==> src/rtl/xosera_bus_ctrl_if.sv <==
// xosera_bus_ctrl_if: host bus pins and register-file port of the bus controller
interface xosera_bus_ctrl_if;
    logic       bus_cs_n_i;
    logic       bus_rd_nwr_i;
    logic       bus_bytesel_i;
    logic [3:0] bus_reg_num_i;
    logic [7:0] bus_data_i;
    logic [7:0] bus_data_o;
    logic       bus_out_ena_o;
    logic       bus_dtack_o;
    logic       reg_wr_o;
    logic       reg_rd_o;
    logic [3:0] reg_num_o;
    logic       reg_bytesel_o;
    logic [7:0] reg_data_o;
    logic [7:0] reg_rd_data_i;
    logic       reg_rd_ack_i;
    logic       rd_timeout_o;
    modport slave (
        input  bus_cs_n_i, bus_rd_nwr_i, bus_bytesel_i, bus_reg_num_i, bus_data_i,
        input  reg_rd_data_i, reg_rd_ack_i,
        output bus_data_o, bus_out_ena_o, bus_dtack_o, reg_wr_o, reg_rd_o,
        output reg_num_o, reg_bytesel_o, reg_data_o, rd_timeout_o
    );
    modport master (
        output bus_cs_n_i, bus_rd_nwr_i, bus_bytesel_i, bus_reg_num_i, bus_data_i,
        output reg_rd_data_i, reg_rd_ack_i,
        input  bus_data_o, bus_out_ena_o, bus_dtack_o, reg_wr_o, reg_rd_o,
        input  reg_num_o, reg_bytesel_o, reg_data_o, rd_timeout_o
    );
endinterface

==> src/rtl/xosera_bus_ctrl.sv <==
// xosera_bus_ctrl: sequences one asynchronous m68k bus cycle into register strobes and DTACK
module xosera_bus_ctrl #(
    parameter int SYNC_STAGES = 2,
    parameter int RD_TIMEOUT  = 15
) (
    input  logic                  clk,
    input  logic                  reset_i,
    xosera_bus_ctrl_if.slave      bus
);
    localparam logic [1:0] IDLE      = 2'd0;
    localparam logic [1:0] WRITE     = 2'd1;
    localparam logic [1:0] READ_WAIT = 2'd2;
    localparam logic [1:0] ACK       = 2'd3;
    logic [SYNC_STAGES-1:0] cs_sync;
    logic       prev_cs_s;
    logic       cs_s;
    logic       cs_fall;
    logic       rd_nwr;
    logic       tmo;
    logic       rd_done;
    logic [1:0] state;
    logic [1:0] state_n;
    logic [7:0] cnt;
    assign cs_s    = cs_sync[SYNC_STAGES-1];
    assign cs_fall = prev_cs_s & ~cs_s;
    assign tmo     = cnt == 8'(RD_TIMEOUT - 1);
    // a release of CS aborts the read before ack or timeout can complete it
    assign rd_done = state == READ_WAIT && !cs_s && (bus.reg_rd_ack_i || tmo);
    always_comb begin
        state_n = state;
        if (state == IDLE && cs_fall)
            state_n = bus.bus_rd_nwr_i ? READ_WAIT : WRITE;
        else if (state == WRITE)
            state_n = ACK;
        else if (state == READ_WAIT)
            state_n = cs_s ? IDLE : rd_done ? ACK : READ_WAIT;
        else if (state == ACK && cs_s)
            state_n = IDLE;
    end
    always_ff @(posedge clk) begin
        if (reset_i) begin
            state             <= IDLE;
            cs_sync           <= '0;
            prev_cs_s         <= 1'b0;
            rd_nwr            <= 1'b0;
            cnt               <= 8'd0;
            bus.bus_data_o    <= 8'd0;
            bus.bus_out_ena_o <= 1'b0;
            bus.bus_dtack_o   <= 1'b0;
            bus.reg_wr_o      <= 1'b0;
            bus.reg_rd_o      <= 1'b0;
            bus.reg_num_o     <= 4'd0;
            bus.reg_bytesel_o <= 1'b0;
            bus.reg_data_o    <= 8'd0;
            bus.rd_timeout_o  <= 1'b0;
        end else begin
            state     <= state_n;
            cs_sync   <= {cs_sync[SYNC_STAGES-2:0], bus.bus_cs_n_i};
            prev_cs_s <= cs_s;
            if (state == IDLE && cs_fall) begin
                rd_nwr            <= bus.bus_rd_nwr_i;
                bus.reg_num_o     <= bus.bus_reg_num_i;
                bus.reg_bytesel_o <= bus.bus_bytesel_i;
                bus.reg_data_o    <= bus.bus_data_i;
            end
            cnt               <= state == READ_WAIT ? cnt + 8'd1 : 8'd0;
            bus.reg_wr_o      <= state_n == WRITE;
            bus.reg_rd_o      <= state_n == READ_WAIT && state != READ_WAIT;
            bus.bus_dtack_o   <= state_n == ACK;
            bus.bus_out_ena_o <= state_n == READ_WAIT || (state_n == ACK && rd_nwr);
            bus.rd_timeout_o  <= rd_done && !bus.reg_rd_ack_i;
            if (rd_done)
                bus.bus_data_o <= bus.reg_rd_ack_i ? bus.reg_rd_data_i : 8'hFF;
        end
    end
endmodule

==> src/flat_wrapper.sv <==
// flat-port wrapper written by rule: the top's interface ports become plain ports
module xosera_bus_ctrl_flat 
#(
    parameter int SYNC_STAGES = 2,
    parameter int RD_TIMEOUT  = 15
)
  (clk, reset_i, bus_bus_cs_n_i, bus_bus_rd_nwr_i, bus_bus_bytesel_i, bus_bus_reg_num_i, bus_bus_data_i, bus_reg_rd_data_i, bus_reg_rd_ack_i, bus_bus_data_o, bus_bus_out_ena_o, bus_bus_dtack_o, bus_reg_wr_o, bus_reg_rd_o, bus_reg_num_o, bus_reg_bytesel_o, bus_reg_data_o, bus_rd_timeout_o);
  xosera_bus_ctrl_if bus_i ();
  input  logic clk;
  input  logic reset_i;
  input wire logic [$bits(bus_i.bus_cs_n_i)-1:0] bus_bus_cs_n_i;
  input wire logic [$bits(bus_i.bus_rd_nwr_i)-1:0] bus_bus_rd_nwr_i;
  input wire logic [$bits(bus_i.bus_bytesel_i)-1:0] bus_bus_bytesel_i;
  input wire logic [$bits(bus_i.bus_reg_num_i)-1:0] bus_bus_reg_num_i;
  input wire logic [$bits(bus_i.bus_data_i)-1:0] bus_bus_data_i;
  input wire logic [$bits(bus_i.reg_rd_data_i)-1:0] bus_reg_rd_data_i;
  input wire logic [$bits(bus_i.reg_rd_ack_i)-1:0] bus_reg_rd_ack_i;
  output wire logic [$bits(bus_i.bus_data_o)-1:0] bus_bus_data_o;
  output wire logic [$bits(bus_i.bus_out_ena_o)-1:0] bus_bus_out_ena_o;
  output wire logic [$bits(bus_i.bus_dtack_o)-1:0] bus_bus_dtack_o;
  output wire logic [$bits(bus_i.reg_wr_o)-1:0] bus_reg_wr_o;
  output wire logic [$bits(bus_i.reg_rd_o)-1:0] bus_reg_rd_o;
  output wire logic [$bits(bus_i.reg_num_o)-1:0] bus_reg_num_o;
  output wire logic [$bits(bus_i.reg_bytesel_o)-1:0] bus_reg_bytesel_o;
  output wire logic [$bits(bus_i.reg_data_o)-1:0] bus_reg_data_o;
  output wire logic [$bits(bus_i.rd_timeout_o)-1:0] bus_rd_timeout_o;
  assign bus_i.bus_cs_n_i = bus_bus_cs_n_i;
  assign bus_i.bus_rd_nwr_i = bus_bus_rd_nwr_i;
  assign bus_i.bus_bytesel_i = bus_bus_bytesel_i;
  assign bus_i.bus_reg_num_i = bus_bus_reg_num_i;
  assign bus_i.bus_data_i = bus_bus_data_i;
  assign bus_i.reg_rd_data_i = bus_reg_rd_data_i;
  assign bus_i.reg_rd_ack_i = bus_reg_rd_ack_i;
  assign bus_bus_data_o = bus_i.bus_data_o;
  assign bus_bus_out_ena_o = bus_i.bus_out_ena_o;
  assign bus_bus_dtack_o = bus_i.bus_dtack_o;
  assign bus_reg_wr_o = bus_i.reg_wr_o;
  assign bus_reg_rd_o = bus_i.reg_rd_o;
  assign bus_reg_num_o = bus_i.reg_num_o;
  assign bus_reg_bytesel_o = bus_i.reg_bytesel_o;
  assign bus_reg_data_o = bus_i.reg_data_o;
  assign bus_rd_timeout_o = bus_i.rd_timeout_o;
  xosera_bus_ctrl #(.SYNC_STAGES(SYNC_STAGES), .RD_TIMEOUT(RD_TIMEOUT)) u_core (.clk(clk), .reset_i(reset_i), .bus(bus_i));
endmodule
==> config.mk <==
export PLATFORM = asap7
export DESIGN_NAME = xosera_bus_ctrl_flat
export DESIGN_NICKNAME = d
export VERILOG_FILES = /design/src/rtl/xosera_bus_ctrl_if.sv /design/src/rtl/xosera_bus_ctrl.sv /design/src/flat_wrapper.sv
export SDC_FILE = /design/constraint.sdc
export NUM_CORES = 1
export LEC_CHECK = 0
export BUFFER_PORTS_ARGS = -buffer_cell BUFx2_ASAP7_75t_R
export CELL_PAD_IN_SITES_DETAIL_PLACEMENT = 2
export CELL_PAD_IN_SITES_GLOBAL_PLACEMENT = 2
export CORE_ASPECT_RATIO = 1.75
export CORE_MARGIN = 1
export CORE_UTILIZATION = 34
export CORNER = TC
export CTS_BUF_LIST = BUFx4_ASAP7_75t_R BUFx8_ASAP7_75t_R
export DETAILED_ROUTE_END_ITERATION = 6
export PLACE_DENSITY = 0.92
export SYNTH_ARGS = -nofsm -noshare
export SYNTH_HDL_FRONTEND = slang
export SYNTH_SLANG_ARGS = --single-unit
==> constraint.sdc <==
# times in ps, capacitances in fF
create_clock -name clk -period 280 [get_ports clk]
set_clock_uncertainty 5 [all_clocks]
set_input_delay 42 -clock clk [delete_from_list [all_inputs] [get_ports clk]]
set_output_delay 42 -clock clk [all_outputs]
set_load 1 [all_outputs]
==> results by group, run 1 <==
Worst setup path
  – Max Fanout on Critical Path: 14
  – Nature of the critical path startpoint: register
  – WP data arrival: 296 ps
  – R2r startpoint: u_core.state[0]
  – Required @ worst endpoint: 320 ps
  – Crit. End Element: register
  – Crit path from: u_core.state[0]
  – Worst setup path category: register to register

GRT
  – Global route total overflow: 0
  – Largest net degree at the start of global routing: 19
  – First-pass GRT wire length: 774 microns
  – Vias in the first global route: 1802
  – Total GRT Usage: 5.898%

Route
  – DRC: 0
  – Average vias per placed instance: 5.088
  – DRT iter0 DRCs: 34
  – DR WL/cell: 1.549 microns
  – DRT Wirelength: 477 microns
  – Post-DRT Antenna Nets: 0
  – Pre-antenna DRT Iters: 2
  – DR vias: 1567

Clocking
  – H-tree levels: 2
  – Cts bufs inserted: 5
  – Root Driver: BUFx4
  – CTS max path bufs: 2
  – Worst skew pair latency: 56 ps
  – Clock transition at path regs: 23 ps
  – CTS tree: built
  – Clock sinks: 40
  – Post-CTS Setup Bufs: 0

Timing
  – RSZ-0062 raised after global routing: false
  – Max Freq: 3894 MHz
  – Setup TNS: 0 ps
  – Slew margin rel.: 71.39%
  – Max-slew violation count: 0
  – Tcrit/Tclk final: 91.70%
  – Fin. Hold Viols: 0
  – Worst Tran Pin Value: 91.56 ps
  – Endpoints failing setup: 0
  – WHS: 3.243 ps
  – Period minus WS final: 256.8 ps

Synth
  – Post-Synthesis Cells: 169
  – Largest family of logic cells by synthesized area: simple AND/OR/NAND/NOR gates
  – Adder-Cell Fraction of Synth Area: 0%
  – Cell variety after synth: 22
  – Register bit total from synthesis: 40
  – Syn nets: 195
  – Compound-Gate Fraction of Synth Area: 18.25%
  – Post-synthesis sequential area ratio: 50.86%
  – XOR/XNOR Fraction of Synth Area: 2.098%
  – Synthesized area: 22.93 sq um
  – Post-synthesis simple-gate area fraction: 18.37%
  – Synth Warn #: 1
  – Mean Syn Cell Area: 0.1357 sq um

Layout
  – Fill count: 421
  – ANT cells: 0
  – Layout area overhead: 30.71%
  – Share of layout cells above drive strength 1: 46.52%
  – # nets final: 255

Power
  – PwrDens: 10610 nW/um^2
  – Logic gate share of total power: 8.9%
  – Pleak: 27.21 nW
  – VDD IR max: 2.108 mV
  – Switching share of power: 22.18%
  – Switching pwr: 0.07055 mW
  – Pint: 0.2475 mW
  – Part of the power in the clock network: 35.4%
  – Sequential share of power: 55.7%

Place
  – Port Buffers: 51
  – Dpl hpwl: 379.5 microns
  – RePlAce Congestion: 0.4847

Floorplan
  – Cell Rows: 39
  – Initial Util: 35.38%
  – Die W: 8.208 microns
  – CORE AREA: 64.82 sq um
  – DIE AREA: 105.6 sq um
  – # IOs: 52
  – Die height: 12.86 microns

Min path
  – Worst min path class: input pin to register
  – HP Start: bus_reg_rd_data_i[4]

Status
  – Status: finished clean

Job
  – Max_cap viols: 0
[synth_stat cells]
cell type	n	area, sq um
XNOR2x2	1	0.1604
OR3x2	1	0.1021
AO21x1	2	0.1750
AOI221x1	8	1.633
DFFHQNx1	40	11.66
OR5x1	2	0.2333
XOR2x2	2	0.3208
OR2x2	15	1.312
BUFx3	2	0.1750
AO221x1	1	0.1458
INVx1	44	1.925
OA211x2	15	1.750
AND3x1	6	0.5249
AND2x2	7	0.6124
OR3x1	3	0.2624
NAND2x1	6	0.5249
BUFx6f	1	0.1458
AO22x1	1	0.1312
BUFx2	2	0.1458
NOR2x1	5	0.4374
OR4x1	2	0.2041
OAI21x1	3	0.3499
[power by group through the flow]
stage,logic (mW),clock network (mW),registers [mW]
floorplan,0.0155,0,0.185
global placement,0.0277,0,0.184
detailed placement,0.0281,0,0.185
CTS,0.0288,0.114,0.177
global route,0.0301,0.120,0.177
finish,0.0283,0.112,0.177
[worst max-delay path, stage by stage (launching register included)]
cell and delay [ps]:
DFFHQNx1 68, NAND2x1 19, OR3x2 54, INVx1 54
OA211x2 43
[layer usage]
layer,up-vias,track usage (%),wire (microns)
M1,661,-,-
M2,807,9.328,156
M3,63,13.50,258
M4,36,2.246,27
M5,0,3.646,34
M6,0,0,0
M7,-,0,0
[final timing paths]
path                                                 end  slack (ps)  cells past startpoint
worst max-delay path            u_core.bus.reg_data_o[4]          23                      4
worst min-delay path            u_core.bus.bus_data_o[4]           3                      3
worst max register to register  u_core.bus.reg_data_o[4]          23                      4
worst min register to register         u_core.cs_sync[1]          48                      1
[metrics by stage]
step / total power [mW] / cell area (sq um) / setup slack [ps] / cells / util (%)
3_3_place_gp: 0.2121 / 28.90 / 26.39 / 298 / 44.58
4_1_cts: 0.3206 / 29.98 / 22.18 / 308 / 46.24
3_5_place_dp: 0.2126 / 28.90 / 18.74 / 298 / 44.58
5_1_grt: 0.3274 / 29.98 / 9.717 / 308 / 46.24
2_1_floorplan: 0.2000 / 22.93 / 36.36 / 169 / -
6_report: 0.3180 / 29.98 / 23.23 / 308 / 46.24
[layout make-up]
cell class / count / area (sq um) / share of cell area, %
Tap cell: 78 / 2.274 / 7.588
Timing Repair Buffer: 58 / 4.301 / 14.35
Inverter: 44 / 1.925 / 6.420
Clock buffer: 7 / 0.8602 / 2.870
Sequential cell: 40 / 11.66 / 38.91
Multi-Input combinational cell: 80 / 8.879 / 29.62
Clock inverter: 1 / 0.07290 / 0.2432
[registers in the layout, indices dropped and copies added (netlist names), 2 cells and up]
| signal | cells |
|---|---|
| u_core.bus.bus_data_o | 8 |
| u_core.bus.reg_data_o | 8 |
| u_core.cnt | 8 |
| u_core.bus.reg_num_o | 4 |
| u_core.cs_sync | 2 |
| u_core.state | 2 |
[placed cells by master (no fill, tap or decap)]
cell and instances:
OR3x1 3, OAI21x1 3, OR4x1 2, AOI221x1 8, BUFx8 2, AND3x1 6, NAND2x1 6, OR3x2 1
NOR2x1 5, AND2x2 7, BUFx3 5, INVx1 44, BUFx2 53, AO221x1 1, DFFHQNx1 40, OA211x2 15
OR2x2 15, AO21x1 2, XNOR2x2 1, OR5x1 2, BUFx4 5, AO22x1 1, INVx3 1, XOR2x2 2
[kinds of logic after synthesis]
group                  count (synthesis)
XOR/XNOR                               3
AO/OA/AOI/OAI                         30
flip-flops                            40
AND/OR/NAND/NOR                       47
buffers and inverters                 49
[repair_timing]
item | 4_1_cts | 5_1_grt
setup endpoints to repair | 0 | 0
hold buffers | 2 | 0
hold endpoints to repair | 2 | 0
gates resized for setup | 0 | 0
Power figures use the tool's default switching activity.
==> run 2, diff against run 1 <==
--- a/config.mk
+++ b/config.mk
@@ -14,7 +14,7 @@
 export CORNER = TC
 export CTS_BUF_LIST = BUFx4_ASAP7_75t_R BUFx8_ASAP7_75t_R
 export DETAILED_ROUTE_END_ITERATION = 6
-export PLACE_DENSITY = 0.92
+export PLACE_DENSITY = 0.9
 export SYNTH_ARGS = -nofsm -noshare
 export SYNTH_HDL_FRONTEND = slang
 export SYNTH_SLANG_ARGS = --single-unit
==> run 2 against run 1 <==
Compared with the run above: clock power is essentially flat; sequential power barely moved; sequential share of layout area grew 0.11 points; power about the same; cell count is 0.32% lower; count of clock-buffer cells in the layout unchanged; first-iteration DRC count is 62% lower; critical path type unchanged; largest power group unchanged.
==> results by group, run 2 (synthesis results as in run 1) <==
Route
  – Average vias per placed instance: 5.117
  – M4 wire len: 22 microns
  – DR WL/cell: 1.528 microns
  – DRT iter0 DRCs: 13
  – Post-DRT Antenna Nets: 0
  – Pre-antenna DRT Iters: 2
  – DR vias: 1571
  – Routed length on M3: 253 microns
  – DRT Wirelength: 469 microns
  – WL M2: 159 microns
  – DRC: 0
  – Uppermost layer routed: M5

GRT
  – Total GRT Usage: 5.775%
  – Vias in the first global route: 1756
  – First-pass GRT wire length: 753 microns
  – Largest net degree at the start of global routing: 19
  – Global route total overflow: 0

Timing
  – RSZ-0062 raised after global routing: false
  – Fin. Hold Viols: 0
  – Endpoints failing setup: 0
  – WHS: 2.517 ps
  – Period minus WS final: 250.4 ps
  – Max Freq: 3994 MHz
  – Worst Tran Pin Value: 87.66 ps
  – Max-slew violation count: 0
  – Slew margin rel.: 72.61%
  – Tcrit/Tclk final: 89.42%
  – Setup TNS: 0 ps

Layout
  – Commonest non-fill, non-tap cell in the layout: BUFx2
  – Most frequent cells in the layout: 53 x BUFx2, 44 x INVx1, 40 x DFFHQNx1
  – ANT cells: 0
  – Share of layout cells above drive strength 1: 46.29%
  – Fill count: 432
  – Final instance area: 29.89 sq um
  – Layout area overhead: 30.33%
  – Largest regs: u_core.bus.bus_data_o: 8 flops, u_core.bus.reg_data_o: 8 flops, u_core.cnt: 8 flops
  – Post-route insts no fill: 307
  – # nets final: 254

Power
  – PwrDens: 10650 nW/um^2
  – Sequential share of power: 55.7%
  – Part of the power in the clock network: 35.4%
  – Switching pwr: 0.07087 mW
  – VDD IR max: 2.287 mV
  – Switching share of power: 22.27%
  – Pint: 0.2474 mW
  – Pleak: 27.04 nW
  – Logic gate share of total power: 8.9%
  – Final total power: 0.3183 mW

Min path
  – Worst Hold End: u_core.bus.bus_data_o[3]
  – Worst min path class: input pin to register
  – HP Start: bus_reg_rd_data_i[3]
  – Hold Crit Depth: 3

Clocking
  – Post-CTS Setup Bufs: 0
  – Clock transition at path regs: 23 ps
  – Root Driver: BUFx4
  – CTS tree: built
  – H-tree levels: 2
  – Clock sinks: 40
  – Worst skew pair latency: 56 ps
  – Post-cts resize count: 0
  – Cts bufs inserted: 5
  – CTS max path bufs: 2

Place
  – Port Buffers: 51
  – Dpl hpwl: 380 microns
  – RePlAce Congestion: 0.4849
  – Placed insts: 297
  – DP Area: 28.81 sq um

Worst setup path
  – Top delay family on crit path: simple AND/OR/NAND/NOR gates
  – Nature of the critical path startpoint: register
  – Required @ worst endpoint: 316 ps
  – Worst path slowest cell: DFFHQNx1
  – Crit path from: u_core.cnt[1]
  – Crit. End Element: register
  – WP data arrival: 287 ps
  – Cell chain of the critical path: OR2x2 -> OR5x1 -> AO21x1 -> AOI221x1
  – Reg2reg path depth: 4
  – Worst path bufs/invs: 0
  – R2r startpoint: u_core.cnt[1]
  – Critical R2R Capture: u_core.bus.bus_data_o[7]
  – Worst setup path category: register to register
  – CP max stage delay: 71 ps
  – Max Fanout on Critical Path: 8
  – Reg2reg setup slack: 30 ps

Floorplan
  – Die W: 8.208 microns
  – Initial Util: 35.38%
  – DIE AREA: 105.6 sq um
  – # IOs: 52
  – CORE AREA: 64.82 sq um
  – Cell Rows: 39
  – Die height: 12.86 microns

Job
  – Max_cap viols: 0

Status
  – Status: finished clean
==> run 2: worst min-delay path, stage by stage <==
cell and delay [ps]:
BUFx2 15, INVx1 8, AOI221x1 13
==> run 2: per-stage QoR <==
step / setup WS, ps / util, %
after floorplan: 36.36 / -
after global placement: 32.05 / 44.44
after detailed placement: 27.65 / 44.44
after CTS: 27.80 / 46.11
after global routing: 20.65 / 46.11
final: 29.63 / 46.11
==> run 2: how the worst max path moves through the flow <==
stage	endpoint	slack (ps)	cells after the start
after floorplan	u_core.cnt[7]	36	4
after global placement	u_core.bus.bus_data_o[6]	32	4
after detailed placement	u_core.bus.reg_num_o[3]	28	4
after CTS	u_core.bus.bus_data_o[7]	28	4
after global routing	u_core.bus.bus_data_o[6]	21	4
final	u_core.bus.bus_data_o[7]	30	4
==> run 2: what timing repair did <==
action	4_1_cts	5_1_grt
endpoints found under the setup margin	0	0
endpoints found under the hold margin	2	0
hold buffers	2	0
==> run 2: final cells by class <==
class,instances,area [sq um],share of cell area (%)
timing repair buffer,57,4.214,14.10
multi-input combinational,80,8.879,29.71
clock inverter,1,0.07290,0.2439
clock buffer,7,0.8602,2.878
sequential,40,11.66,39.02
inverter,44,1.925,6.439
tap,78,2.274,7.610
==> run 2: per-layer routing <==
metal  vias up  GRT usage, %
M7           -             0
M6           0             0
M5           0         3.726
M4          36         1.615
M3          65         13.32
M2         811         9.400
M1         659             -
==> run 2: power groups by stage <==
stage               combinational [mW]  clock (mW)  sequential (mW)
finish                          0.0282       0.113            0.177
global route                    0.0299       0.120            0.177
CTS                             0.0288       0.115            0.177
detailed placement              0.0281           0            0.185
global placement                0.0277           0            0.184
floorplan                       0.0155           0            0.185
==> run 3, diff against run 2 <==
==> constraint.sdc (replaced) <==
# times in ps, capacitances in fF
create_clock -name clk -period 260 [get_ports clk]
set_clock_uncertainty 5 [all_clocks]
set_input_delay 39 -clock clk [delete_from_list [all_inputs] [get_ports clk]]
set_output_delay 39 -clock clk [all_outputs]
set_load 1 [all_outputs]
==> run 3 against run 2 <==
Compared with the run above: power increased by 2.8%; global-route usage increased by 0.40 points; cell area increased by 2.7%; cell count increased by 3.9%; count of clock-buffer cells in the layout decreased by 1; worst setup slack got worse by 15 ps; clock power decreased by 9%; utilization increased by 1.3 points; die area unchanged; critical path type unchanged; critical endpoint is now u_core.bus.bus_data_o[4]; combinational power increased by 20%.
==> results by group, run 3 (synthesis results as in run 1) <==
Min path
  – Worst min path class: input pin to register

GRT
  – First-pass GRT wire length: 807 microns
  – Total GRT Usage: 6.174%
  – Vias in the first global route: 1780
  – Largest net degree at the start of global routing: 19
  – Global route total overflow: 0

Clocking
  – Clock sinks: 40
  – Post-CTS Setup Bufs: 0
  – Cts bufs inserted: 5
  – Root Driver: BUFx4
  – CTS tree: built
  – CTS max path bufs: 2
  – Clock transition at path regs: 24 ps
  – Worst skew pair latency: 56 ps
  – H-tree levels: 2

Floorplan
  – Die height: 12.86 microns
  – Die W: 8.208 microns
  – CORE AREA: 64.82 sq um
  – Cell Rows: 39
  – DIE AREA: 105.6 sq um
  – # IOs: 52
  – Initial Util: 35.38%

Place
  – Port Buffers: 51
  – RePlAce Congestion: 0.4910
  – Dpl hpwl: 388 microns
  – DP Area: 29.31 sq um
  – Post-place setup slack: 14.53 ps

Route
  – DR WL/cell: 1.539 microns
  – DRT iter0 DRCs: 17
  – DR vias: 1635
  – Pre-antenna DRT Iters: 2
  – DRT Wirelength: 491 microns
  – DRC: 0
  – Post-DRT Antenna Nets: 0
  – Average vias per placed instance: 5.125

Timing
  – Endpoints failing setup: 0
  – Period minus WS final: 245.2 ps
  – Max-slew violation count: 0
  – Fin. Hold Viols: 0
  – Tcrit/Tclk final: 94.29%
  – Max Freq: 4079 MHz
  – Setup TNS: 0 ps
  – Setup WS post-layout: 14.83 ps
  – WHS: 2.293 ps
  – Worst Tran Pin Value: 88.26 ps
  – RSZ-0062 raised after global routing: false
  – Slew margin rel.: 72.42%

Power
  – PwrDens: 10660 nW/um^2
  – VDD IR max: 2.550 mV
  – Pleak: 28.28 nW

Layout
  – # nets final: 266
  – Finished Core Util: 47.37%
  – Final instance area: 30.71 sq um
  – Share of layout cells above drive strength 1: 48.96%
  – Layout area overhead: 33.89%
  – Fill count: 427
  – Largest regs: u_core.bus.bus_data_o: 8 flops, u_core.bus.reg_data_o: 8 flops, u_core.cnt: 8 flops
  – ANT cells: 0
  – Commonest non-fill, non-tap cell in the layout: BUFx2
  – Most frequent cells in the layout: 60 x BUFx2, 44 x INVx1, 40 x DFFHQNx1

Worst setup path
  – Required @ worst endpoint: 300 ps
  – CP max stage delay: 67 ps
  – Worst path slowest cell: DFFHQNx1
  – Crit. End Element: register
  – WP data arrival: 285 ps
  – Worst path bufs/invs: 0
  – Cell chain of the critical path: OR2x2 -> OR5x1 -> AO21x1 -> AOI221x1
  – Worst setup path category: register to register
  – Top delay family on crit path: simple AND/OR/NAND/NOR gates
  – Nature of the critical path startpoint: register
  – Max Fanout on Critical Path: 8

Status
  – Status: finished clean

Job
  – Max_cap viols: 0
-- run 3: per-stage QoR --
stage / instances / power [mW]
floorplan: 169 / 0.2154
global placement: 302 / 0.2294
detailed placement: 302 / 0.2302
CTS: 319 / 0.3295
global route: 319 / 0.3373
finish: 319 / 0.3273
-- run 3: metal layers --
| layer | vias up | share of wire, % | global-route usage [%] | wire length (microns) |
|---|---|---|---|---|
| M5 | 0 | 7.3 | 4.046 | 36 |
| M3 | 76 | 53 | 13.38 | 258 |
| M2 | 840 | 34 | 10.94 | 168 |
| M7 | - | 0 | 0 | 0 |
| M1 | 683 | - | - | - |
| M4 | 36 | 5.7 | 1.812 | 28 |
| M6 | 0 | 0 | 0 | 0 |
-- run 3: path summary, 6_finish.rpt --
path	start	end	slack, ps	depth (start not counted)
max reg2reg	u_core.cnt[2]	u_core.bus.bus_data_o[4]	15	4
max	u_core.cnt[2]	u_core.bus.bus_data_o[4]	15	4
min	bus_reg_rd_data_i[4]	u_core.bus.bus_data_o[4]	2	3
min reg2reg	u_core.cs_sync[0]	u_core.cs_sync[1]	44	1
-- run 3: report_power, final --
part           switching (mW)  internal, mW
clock                  0.0588        0.0441
sequential            0.00226         0.188
combinational          0.0154        0.0183
total                  0.0764         0.251
-- run 3: final cells by class --
cell class / count / area [sq um] / area share (%)
timing repair buffer: 69 / 5.220 / 17.00
tap: 78 / 2.274 / 7.407
clock inverter: 2 / 0.1312 / 0.4274
clock buffer: 6 / 0.6124 / 1.994
sequential: 40 / 11.66 / 37.99
multi-input combinational: 80 / 8.879 / 28.92
inverter: 44 / 1.925 / 6.268
-- run 3: worst min-delay path, delay by kind of cell --
family                 cells  cell delay, ps
buffers and inverters      2              24
AOI/OAI and AO/OA          1              14
-- run 3: what timing repair did --
item / 4_1_cts / 5_1_grt
gates resized for setup: 0 / 0
hold endpoints to repair: 9 / 0
hold buffers: 9 / 0
